### src/rtl/button_event_arbiter_pkg.sv
// Shared types and parameter checks for the button event arbiter.
package button_pkg;

    typedef enum logic {
        ST_IDLE  = 1'b0,
        ST_OFFER = 1'b1
    } arbState_e;

    localparam int unsigned MinButtons = 2;
    localparam int unsigned MaxButtons = 16;

    function automatic bit paramsLegal(input int unsigned numButtons, input int unsigned idWidth);
        return (numButtons >= MinButtons) && (numButtons <= MaxButtons) &&
               (idWidth == $clog2(numButtons));
    endfunction

endpackage

### src/rtl/button_event_arbiter_if.sv
// Press-pulse inputs and event handshake between debouncers, arbiter and consumer.
interface button_event_arbiter_if #(
    parameter int unsigned NumButtons = 4,
    parameter int unsigned IdWidth    = 2
);
    logic [NumButtons-1:0] ButtonPulse;
    logic                  EventReady;
    logic                  OverrunClear;
    logic                  EventValid;
    logic [IdWidth-1:0]    EventId;
    logic [NumButtons-1:0] PendingMask;
    logic [NumButtons-1:0] Overrun;

    modport master (
        input  ButtonPulse, EventReady, OverrunClear,
        output EventValid, EventId, PendingMask, Overrun
    );

    modport slave (
        output ButtonPulse, EventReady, OverrunClear,
        input  EventValid, EventId, PendingMask, Overrun
    );
endinterface

### src/rtl/button_event_arbiter_round_robin_picker.sv
// Combinational round-robin select: lowest set Mask bit at or above Pointer, wrapping to 0.
module round_robin_picker #(
    parameter int unsigned NumButtons = 4,
    parameter int unsigned IdWidth    = 2
) (
    input  logic [NumButtons-1:0] Mask,
    input  logic [IdWidth-1:0]    Pointer,
    output logic                  Any,
    output logic [IdWidth-1:0]    Index
);

    logic [IdWidth-1:0] candidate;

    // Scan offsets from farthest to nearest so the nearest hit is the last write.
    always_comb begin
        Any       = 1'b0;
        Index     = '0;
        candidate = '0;
        for (int unsigned k = NumButtons; k > 0; k--) begin
            candidate = IdWidth'((32'(Pointer) + k - 1) % NumButtons);
            if (Mask[candidate]) begin
                Any   = 1'b1;
                Index = candidate;
            end
        end
    end

endmodule

### src/rtl/button_event_arbiter.sv
// Latches per-channel press pulses and serialises them round-robin onto one valid/ready event port.
module button_event_arbiter
    import button_pkg::*;
#(
    parameter int unsigned NumButtons = 4,
    parameter int unsigned IdWidth    = 2
) (
    input  logic                   Clk,
    input  logic                   Reset,
    button_event_arbiter_if.master bus
);

    if (!paramsLegal(NumButtons, IdWidth)) begin : gBadParams
        $error("button_event_arbiter: NumButtons must be 2..16 and IdWidth must equal clog2(NumButtons)");
    end

    localparam logic [IdWidth-1:0] LastIdx = IdWidth'(NumButtons - 1);

    arbState_e             state;
    logic [IdWidth-1:0]    pointer;
    logic [IdWidth-1:0]    eventId;
    logic                  eventValid;
    logic [NumButtons-1:0] pending;
    logic [NumButtons-1:0] overrun;

    logic                  pickAny;
    logic [IdWidth-1:0]    pickIdx;
    logic                  accept;
    logic [NumButtons-1:0] acceptMask;
    logic [NumButtons-1:0] overrunHit;

    round_robin_picker #(
        .NumButtons(NumButtons),
        .IdWidth   (IdWidth)
    ) picker (
        .Mask   (pending),
        .Pointer(pointer),
        .Any    (pickAny),
        .Index  (pickIdx)
    );

    // A pulse on the channel being accepted re-arms it instead of counting as overrun.
    always_comb begin
        accept     = (state == ST_OFFER) && bus.EventReady;
        acceptMask = '0;
        if (accept) begin
            acceptMask[eventId] = 1'b1;
        end
        overrunHit = bus.ButtonPulse & pending & ~acceptMask;
    end

    always_ff @(posedge Clk) begin
        if (Reset) begin
            state      <= ST_IDLE;
            pointer    <= '0;
            eventId    <= '0;
            eventValid <= 1'b0;
            pending    <= '0;
            overrun    <= '0;
        end else begin
            pending <= (pending & ~acceptMask) | bus.ButtonPulse;
            overrun <= (bus.OverrunClear ? '0 : overrun) | overrunHit;
            case (state)
                ST_IDLE: begin
                    if (pickAny) begin
                        eventId    <= pickIdx;
                        eventValid <= 1'b1;
                        state      <= ST_OFFER;
                    end
                end
                ST_OFFER: begin
                    if (bus.EventReady) begin
                        pointer    <= (eventId == LastIdx) ? '0 : eventId + 1'b1;
                        eventValid <= 1'b0;
                        state      <= ST_IDLE;
                    end
                end
                default: state <= ST_IDLE;
            endcase
        end
    end

    assign bus.EventValid  = eventValid;
    assign bus.EventId     = eventId;
    assign bus.PendingMask = pending;
    assign bus.Overrun     = overrun;

endmodule

### src/flat_wrapper.sv
// flat-port wrapper written by rule: the top's interface ports become plain ports
module button_event_arbiter_flat import button_pkg::*;
#(
    parameter int unsigned NumButtons = 4,
    parameter int unsigned IdWidth    = 2
)
  (Clk, Reset, bus_ButtonPulse, bus_EventReady, bus_OverrunClear, bus_EventValid, bus_EventId, bus_PendingMask, bus_Overrun);
  button_event_arbiter_if #(.NumButtons(NumButtons), .IdWidth(IdWidth)) bus_i ();
  input  logic Clk;
  input  logic Reset;
  input wire logic [$bits(bus_i.ButtonPulse)-1:0] bus_ButtonPulse;
  input wire logic [$bits(bus_i.EventReady)-1:0] bus_EventReady;
  input wire logic [$bits(bus_i.OverrunClear)-1:0] bus_OverrunClear;
  output wire logic [$bits(bus_i.EventValid)-1:0] bus_EventValid;
  output wire logic [$bits(bus_i.EventId)-1:0] bus_EventId;
  output wire logic [$bits(bus_i.PendingMask)-1:0] bus_PendingMask;
  output wire logic [$bits(bus_i.Overrun)-1:0] bus_Overrun;
  assign bus_i.ButtonPulse = bus_ButtonPulse;
  assign bus_i.EventReady = bus_EventReady;
  assign bus_i.OverrunClear = bus_OverrunClear;
  assign bus_EventValid = bus_i.EventValid;
  assign bus_EventId = bus_i.EventId;
  assign bus_PendingMask = bus_i.PendingMask;
  assign bus_Overrun = bus_i.Overrun;
  button_event_arbiter #(.NumButtons(NumButtons), .IdWidth(IdWidth)) u_core (.Clk(Clk), .Reset(Reset), .bus(bus_i));
endmodule
### config.mk
export PLATFORM = asap7
export DESIGN_NAME = button_event_arbiter_flat
export DESIGN_NICKNAME = d
export VERILOG_FILES = /design/src/rtl/button_event_arbiter_pkg.sv /design/src/rtl/button_event_arbiter_if.sv /design/src/rtl/button_event_arbiter_round_robin_picker.sv /design/src/rtl/button_event_arbiter.sv /design/src/flat_wrapper.sv
export SDC_FILE = /design/constraint.sdc
export NUM_CORES = 1
export LEC_CHECK = 0
export ABC_AREA = 1
export ABC_CLOCK_PERIOD_IN_PS = 331
export BUFFER_PORTS_ARGS = -buffer_cell BUFx4_ASAP7_75t_R
export CORE_ASPECT_RATIO = 0.5
export CORE_MARGIN = 1.2
export CORE_UTILIZATION = 45
export CORNER = BC
export CTS_CLUSTER_SIZE = 8
export DETAILED_ROUTE_END_ITERATION = 12
export GPL_TIMING_DRIVEN = 1
export PLACE_DENSITY = 0.77
export SYNTH_ARGS = -nofsm -noshare
export SYNTH_HDL_FRONTEND = slang
export SYNTH_HIERARCHICAL = 1
export SYNTH_MINIMUM_KEEP_SIZE = 0
export SYNTH_SLANG_ARGS = --single-unit
### constraint.sdc
# times in ps, capacitances in fF
create_clock -name Clk -period 331 [get_ports Clk]
set_input_delay 66.2 -clock Clk [delete_from_list [all_inputs] [get_ports Clk]]
set_output_delay 66.2 -clock Clk [all_outputs]
set_load 1 [all_outputs]
Word level (Yosys, flattened, before mapping)
Index checks and enable logic that the tools add are counted.
- $lt $le $gt $ge: 6
- mux-type cells: 27
- bitwise logic cells: 7
- equal/unequal tests: 3
- $add $sub $neg: 9
- div/mod/pow operators: 0
- reduce and logical (&&, ||, !) cells: 5
- shifts and indexed selects: 0
- multiply operators: 0
- operators with widths (kind ; number):
    less-than comparator 2 x 3 -> 1 bit, second input constant ; 5
    2-to-1 mux 1 bit ; 13
    AND 4 bit ; 3
    2-to-1 mux 2 bit ; 5
    binary-select mux 1 bit (select 2 bit) ; 4
    2-to-1 mux 4 bit ; 2
    bitwise OR 4 bit ; 2
    subtractor 2 x 1 -> 2 bit, second input constant ; 4
    adder 2 x 1 -> 2 bit, second input constant ; 3
    AND reduction 2 bit ; 3
    adder 2 bit, second input constant ; 2
    NOT 4 bit ; 1
    case mux 1 bit (2 select lines) ; 2
    demux 1 bit (select 2 bit) ; 1
    equality test 2 bit, second input constant ; 1
    >= comparator 2 x 1 -> 1 bit, second input constant ; 1
    logical AND 1 bit ; 2
    inequality test 2 x 1 -> 1 bit, second input constant ; 1
    inequality test 2 bit, second input constant ; 1
    NOT 1 bit ; 1
- output and inout port bits: 11
- memories kept: 0
- memory bits (writable): 0
- input bits: 8
- memory bits (read-only): 0
- flip-flop bits (word level): 14
- logic and storage cells: 63
- bits in latches: 0

Depth between registers and ports, before layout
Gate-level depths: netlist (run 1).
- word-level depth: 10
- mapped depth: 11
- depth with buffers taken out: 11

By module
Netlist (run 1), hierarchy kept.
- modules (own cells, without submodules) (module ; area each (µm²) ; instances ; sequential area each (µm²) ; cells an instance):
    button_event_arbiter ; 10.264 ; 1 ; 4.082 ; 83
    round_robin_picker ; 4.564 ; 1 ; 0.000 ; 48

Worst setup path before layout (run 1)
Ideal clock, no wire load.
- kind: flip-flop to flip-flop
- start point: reg u_core.pointer[0]
- end point: reg u_core.eventId[0] (netlist: u_core/bus.EventId[0])
- slack: 134.1 ps
- cell stages (with the launch flop): 9
- arrival: 182.3 ps
- required time: 316.4 ps
- setup time: 14.6 ps
- clock period less this slack: 196.9 ps
- path buffers: 1
- cell sequence: DFFHQNx1 > INVx1 > BUFx12f > NAND2x1 > OAI21x1 > OR5x1 > NAND2x1 > OAI21x1 > AOI21x1
- cells in the longest elaborated chain, start to end: 9
- elaborated cells on any way between the ends: 25
- those cells by class: add/sub (8); mux (16); reduce/logical (1)
- RTL lines (element ; RTL line ; text):
    start: declaration ; button_event_arbiter.sv:20 ; logic [IdWidth-1:0] pointer;
    start signal: assignment ; button_event_arbiter.sv:73 ; pointer <= (eventId == LastIdx) ? '0 : eventId + 1'b1;
    adder 2 x 1 -> 2 bit ; button_event_arbiter_round_robin_picker.sv:20 ; candidate = IdWidth'((32'(Pointer) + k - 1) % NumButtons);
    subtractor 2 x 1 -> 2 bit ; button_event_arbiter_round_robin_picker.sv:20 ;
    binary-select mux 1 bit (select 2 bit) ; button_event_arbiter_round_robin_picker.sv:21 ; if (Mask[candidate]) begin
    2-to-1 mux 1 bit (not written as such) ; button_event_arbiter_round_robin_picker.sv:21 ;
    2-to-1 mux 1 bit (3 in series) ; button_event_arbiter_round_robin_picker.sv:21 ;
    2-to-1 mux 1 bit (*) ; button_event_arbiter_round_robin_picker.sv:21 ;
    via u_core.pickAny ; button_event_arbiter.sv:26 ; logic pickAny;
    AND reduction 2 bit (no source line) (*) ; - ;
    end signal: assignment ; button_event_arbiter.sv:66 ; eventId <= pickIdx;
    end: declaration ; button_event_arbiter.sv:21 ; logic [IdWidth-1:0] eventId;
The timed path passes the listed nets; every way through them passes the cells marked *. The select of a mux whose other input is x is not followed.
A chain may end at the register's enable or synchronous reset.

Final worst setup path (run 1)
Same ends and word-level chain as after synthesis.

==> reports/results.md, run 1 <==
| Result | This run | Unit |
| --- | --- | --- |
| Sum of routed wire length over all layers | 224 | µm |
| Standard-cell row count | 14 | - |
| Power per Cell Area | 11,000 | nW/µm² |
| Count of input and output buffers | 18 | - |
| Endpoint arrival time on the critical path | 259 | ps |
| Setup WS post-layout | 93.7 | ps |
| Worst VDD drop | 2.36 | mV |
| Kind of cell with the highest combined delay on the critical path | simple AND/OR/NAND/NOR gates | - |
| Top Ports | 19 | - |
| Number of max-cap violations | 0 | - |
| Unrepaired setup endpoints after global routing | no | - |
| Post-CTS setup-driven buffer insertion count | 0 | - |
| CP Cell Sequence | INVx1 > INVx1 > NAND2x1 > NAND2x1 > OR5x1 > NAND2x1 > OAI21x1 > AOI21x1 | - |
| Per-instance average area after synthesis | 0.113 | µm² |
| Most common cell type on the critical path | NAND2x1 | - |
| Clock slew seen by the registers of the worst setup and hold paths | 17 | ps |
| Number of buffers added to fix hold violations after cts | 0 | - |
| Endpoint type of the worst setup path | flop | - |
| Stage delay of the slowest cell on the critical path | 52 | ps |
| DR DRC count | 0 | - |
| Kind of critical path | reg2reg | - |
| Root Driver | BUFx2 | - |
| Worst-case clock buffer depth | 2 | - |
| Part of the Yosys area used for sequential elements | 0.275 | - |
| Post-Place Worst Slack | 93.0 | ps |
| Total of endpoints with negative setup slack in the final report | 0 | - |
| Average wire length per cell after detail routing | 1.28 | µm |
| Ratio of cells with drive above 1 in the final layout | 0.197 | - |
| Core ar. | 30.4 | µm² |
| Warning count from the yosys run | 34 | - |
| Period minus WS final | 237 | ps |
| Final setup skew | 1.74 | ps |
| Iteration count of the initial detailed-routing pass | 2 | - |
| Data required time of the critical path | 353 | ps |
| Clk Latency, worst-skew pair | 30 | ps |
| Sum of negative setup slack | 0 | ps |
| Starting utilization of the core area | 0.488 | - |
| Total via count after detailed routing | 956 | - |
| Congestion Overflow GR | 0 | - |
| Post-Syn Instances | 131 | - |
| Top library cells by usage in the layout, fill and taps aside | INVx1, NAND2x1, BUFx4, OAI21x1, AOI21x1 | - |
| Number of fill cells | 160 | - |
| Total CTS buffers | 3 | - |
| Post-synthesis share of cell area spent on full adders, half adders and majority gates | 0 | - |
| Buffers plus inverters on the worst setup path | 2 | - |
| Final worst path period share | 0.717 | - |
| Net count of the finished layout | 157 | - |
| Complex-gate fraction of the synthesized area | 0.289 | - |
| Syn Nets | 139 | - |
| Antenna cell count | 0 | - |
| Total global routing track utilization | 0.0440 | - |
| Dominant combinational cell family by area after synthesis | compound AO/OA/AOI/OAI gates | - |
| Run status | completed | - |
| Die Ht | 6.46 | µm |
| Post-route antenna net violation count | 0 | - |
| Maximum achievable frequency | 4210 | MHz |
| Final weighted congestion in routability-driven placement | 0.531 | - |
| Crit start category | flop | - |
| Synth cell types | 19 | - |
| Flops & latches, synth | 14 | - |
| Area growth, synth to finish | 13.8 | % |
| Number of cells upsized or downsized after cts | 0 | - |
| Max stage delay cell, worst path | INVx1 | - |
| Leakage Power | 9.65 | nW |
| Area taken by flip-flops and latches | 4.08 | µm² |
| Final Util | 0.555 | - |
| Relative slew slack | 0.643 | - |
| Leading cell type in the layout, fill and taps excluded | INVx1 | - |
| Final Max Tran Viols | 0 | - |
| Overall die width | 10.5 | µm |
| Count of endpoints failing hold in the final timing report | 0 | - |
| Top fanout value on the critical path | 14 | - |
| Maximum number of pins on one net before global-route repair | 15 | - |
| Combined area of all synthesized cells | 14.8 | µm² |
| Clock tree from TritonCTS | done | - |
| Die Area | 67.9 | µm² |
| Sink count of the clock tree | 14 | - |
| DRC marker count from the first detailed-route iteration | 8 | - |
| Footprint of the multi-input gates | 8.41 | µm² |
| Vias in the first global route | 972 | - |
| Simple-gate area share of the yosys netlist | 0.244 | - |
| Xor/xnor cell area share of the yosys netlist | 0.0344 | - |
| Wire length of the first global-routing pass | 400 | µm |
| Worst hold path type | reg2reg | - |
| Clock H-tree levels | 1 | - |
| DP HPWL | 194 | µm |
| Slew at the pin closest to its max-slew limit | 114 | ps |
| Via density | 5.46 | - |
==> cell type report <==
| class | count | area share |
|---|---|---|
| inverter | 33 | 0.0890 |
| clock buffer | 3 | 0.0130 |
| timing repair buffer | 18 | 0.109 |
| multi-input combinational | 79 | 0.499 |
| tap | 28 | 0.0484 |
| sequential | 14 | 0.242 |
==> cells by family (layout without fill, tap and decap cells) <==
logic type / Yosys count / after routing
buf+inv: 38 / 54
xor+xnor: 3 / 3
flops: 14 / 14
simple gates: 39 / 39
compound gates: 37 / 37
==> through the flow <==
stage	area [µm²]	std cells	hold slack (ps)	total power, mW
after floorplan	14.8	131	35.2	0.148
after global placement	16.7	172	36.6	0.157
after detailed placement	16.7	172	36.8	0.158
after CTS	16.9	175	36.8	0.188
after global routing	16.9	175	37.9	0.193
final	16.9	175	36.5	0.186
==> power by group <==
part	internal (mW)	leakage, nW	switching [mW]
combinational	0.0309	7.27	0.0456
sequential	0.0716	2.25	0.00698
clock	0.0123	0.130	0.0189
total	0.115	9.65	0.0715
==> flip-flops by register name (all words and copies together) (netlist names) <==
signal / cells
u_core/bus.PendingMask: 4
u_core/state: 1
u_core/bus.EventValid: 1
u_core/bus.EventId: 2
u_core/bus.Overrun: 4
u_core/pointer: 2
==> final timing paths <==
path	from	end	slack (ps)	cells past startpoint
min	u_core/bus.EventValid	u_core/bus.EventValid	36	1
max reg2reg	u_core/pointer[0]	u_core/bus.EventId[0]	94	8
max	u_core/pointer[0]	u_core/bus.EventId[0]	94	8
min reg2reg	u_core/bus.EventValid	u_core/bus.EventValid	36	1
==> synthesized netlist by cell type (all sizes together) <==
master | instances | area [µm²]
OR5 | 1 | 0.117
AOI21 | 18 | 2.10
AO21 | 1 | 0.0875
INV | 33 | 1.50
OAI21 | 18 | 2.10
AND2 | 1 | 0.0875
BUF | 5 | 0.831
XNOR2 | 1 | 0.175
NAND2 | 28 | 2.62
XOR2 | 2 | 0.335
NOR2 | 9 | 0.787
DFFHQN | 14 | 4.08
==> per-layer routing <==
| metal | global-route usage | vias up | wire (µm) |
|---|---|---|---|
| M1 | - | 423 | - |
| M2 | 0.0883 | 488 | 88 |
| M3 | 0.0916 | 31 | 108 |
| M4 | 0.0206 | 14 | 16 |
| M5 | 0.0128 | 0 | 10 |
| M6 | 0 | 0 | 0 |
| M7 | 0 | - | 0 |
Note: power is estimated with default switching activity, not from simulation.
==> inputs of run 2 (changes only) <==
Settings changed: ABC_CLOCK_PERIOD_IN_PS 331 to 230.
Clock period 331 ps to 230 ps, I/O delays scaled along.
==> reports/results.md, run 2 (synthesis results as in run 1) <==
| Result | This run | Unit |
| --- | --- | --- |
| Post-route antenna net violation count | 0 | - |
| Number of cells in the finished layout apart from fillers | 176 | - |
| Number of fill cells | 164 | - |
| Vias in the first global route | 998 | - |
| Total CTS buffers | 3 | - |
| Die Ht | 6.46 | µm |
| Clock H-tree levels | 1 | - |
| Final Util | 0.559 | - |
| Most common cell type on the critical path | NAND2x1 | - |
| Wire length of the first global-routing pass | 410 | µm |
| Standard-cell row count | 14 | - |
| Count of endpoints failing hold in the final timing report | 0 | - |
| Number of max-cap violations | 0 | - |
| Run status | completed | - |
| Total global routing track utilization | 0.0468 | - |
| Clock slew seen by the registers of the worst setup and hold paths | 18 | ps |
| Final weighted congestion in routability-driven placement | 0.527 | - |
| Total of endpoints with negative setup slack in the final report | 0 | - |
| Top library cells by usage in the layout, fill and taps aside | INVx1, NAND2x1, BUFx4, OAI21x1, AOI21x1 | - |
| FF-to-FF setup slack | 35 | ps |
| CP Cell Sequence | INVx1 > BUFx6f > INVx1 > NAND2x1 > NAND2x1 > OR5x1 > NAND2x1 > OAI21x1 > AOI21x1 | - |
| Worst flop-to-flop path endpoint | u_core/bus.EventId[0] | - |
| Root Driver | BUFx2 | - |
| Total via count after detailed routing | 992 | - |
| Crit Reg-Reg Startpoint | u_core/pointer[0] | - |
| Post-CTS setup-driven buffer insertion count | 0 | - |
| Endpoint arrival time on the critical path | 218 | ps |
| Final Max Tran Viols | 0 | - |
| Period minus WS final | 195 | ps |
| Final setup skew | 1.84 | ps |
| Cell Area, Placed | 16.8 | µm² |
| DP HPWL | 193 | µm |
| Via density | 5.64 | - |
| Max stage delay cell, worst path | DFFHQNx1 | - |
| Area growth, synth to finish | 14.7 | % |
| Stage delay of the slowest cell on the critical path | 36 | ps |
| Final worst path period share | 0.850 | - |
| Maximum achievable frequency | 5120 | MHz |
| Ratio of cells with drive above 1 in the final layout | 0.203 | - |
| Slew at the pin closest to its max-slew limit | 58.3 | ps |
| Endpoint type of the worst setup path | flop | - |
| Worst Reg2Reg Path Length in Cells | 9 | - |
| Setup WS post-layout | 34.6 | ps |
| Leading cell type in the layout, fill and taps excluded | INVx1 | - |
| Sink count of the clock tree | 14 | - |
| First element of the critical path | u_core/pointer[0] | - |
| Core ar. | 30.4 | µm² |
| Top fanout value on the critical path | 14 | - |
| DR DRC count | 0 | - |
| Starting utilization of the core area | 0.488 | - |
| Worst VDD drop | 2.98 | mV |
| Total power | 270 | µW |
| DRC marker count from the first detailed-route iteration | 24 | - |
| Clk Latency, worst-skew pair | 31 | ps |
| Number of cells upsized or downsized after cts | 0 | - |
| Net count of the finished layout | 158 | - |
| Clock tree from TritonCTS | done | - |
| Crit start category | flop | - |
| Average wire length per cell after detail routing | 1.31 | µm |
| Relative slew slack | 0.818 | - |
| Data required time of the critical path | 252 | ps |
| Endpoint of the worst hold-timing path | u_core/bus.PendingMask[2] | - |
| Worst hold path type | in2reg | - |
| Sum of routed wire length over all layers | 230 | µm |
| Final cell area excluding filler cells | 17.0 | µm² |
| Count of input and output buffers | 18 | - |
| Worst-case clock buffer depth | 2 | - |
| Number of buffers added to fix hold violations after cts | 0 | - |
| Worst hold path startpoint | Reset | - |
| Sum of negative setup slack | 0 | ps |
| Congestion Overflow GR | 0 | - |
| Leakage Power | 9.82 | nW |
| Die Area | 67.9 | µm² |
| Top Ports | 19 | - |
| Antenna cell count | 0 | - |
| Power per Cell Area | 15,900 | nW/µm² |
| Kind of critical path | reg2reg | - |
| Unrepaired setup endpoints after global routing | no | - |
| Min-Delay Path Depth | 2 | - |
| Maximum number of pins on one net before global-route repair | 15 | - |
| DP Cell Count | 173 | - |
| Post-Place Worst Slack | 34.0 | ps |
| Iteration count of the initial detailed-routing pass | 2 | - |
| Smallest hold slack | 32.4 | ps |
| Overall die width | 10.5 | µm |
-- run 2: changes by cell type in the layout (fill, tap and decap cells not counted), sizes merged --
| cell | before | now |
|---|---|---|
| BUF | 21 | 22 |
-- run 2: per-layer routing --
layer | track usage | routed length [µm] | up-vias
M7 | 0 | 0 | -
M4 | 0.0247 | 16 | 14
M6 | 0 | 0 | 0
M5 | 0.0172 | 12 | 0
M1 | - | - | 426
M2 | 0.0989 | 93 | 515
M3 | 0.0883 | 107 | 37
-- run 2: how the worst max path moves through the flow --
stage / endpoint / slack, ps / cells after the start
after floorplan: u_core/bus.EventId[0] / 33 / 8
after global placement: u_core/bus.EventId[1] / 37 / 9
after detailed placement: u_core/bus.EventId[1] / 34 / 9
after CTS: u_core/bus.EventId[0] / 35 / 9
after global routing: u_core/bus.EventId[0] / 26 / 9
final: u_core/bus.EventId[0] / 35 / 9
-- run 2: power breakdown --
part | switching [mW] | internal, mW
registers | 0.0102 | 0.103
logic | 0.0658 | 0.0454
clock network | 0.0282 | 0.0177
-- run 2: worst max-delay path, delay by kind of cell, from the launching register on --
| family | cells | cell delay, ps |
|---|---|---|
| and+or+nand+nor | 4 | 80 |
| buffers and inverters | 3 | 47 |
| DFF | 1 | 36 |
| AOI/OAI and AO/OA | 2 | 22 |
-- run 2: layout make-up --
cell class / count / area [µm²] / area share
Inverter: 33 / 1.50 / 0.0883
Sequential cell: 14 / 4.08 / 0.240
Tap cell: 28 / 0.816 / 0.0480
Clock buffer: 3 / 0.219 / 0.0129
Timing Repair Buffer: 19 / 1.98 / 0.117
Multi-Input combinational cell: 79 / 8.41 / 0.494
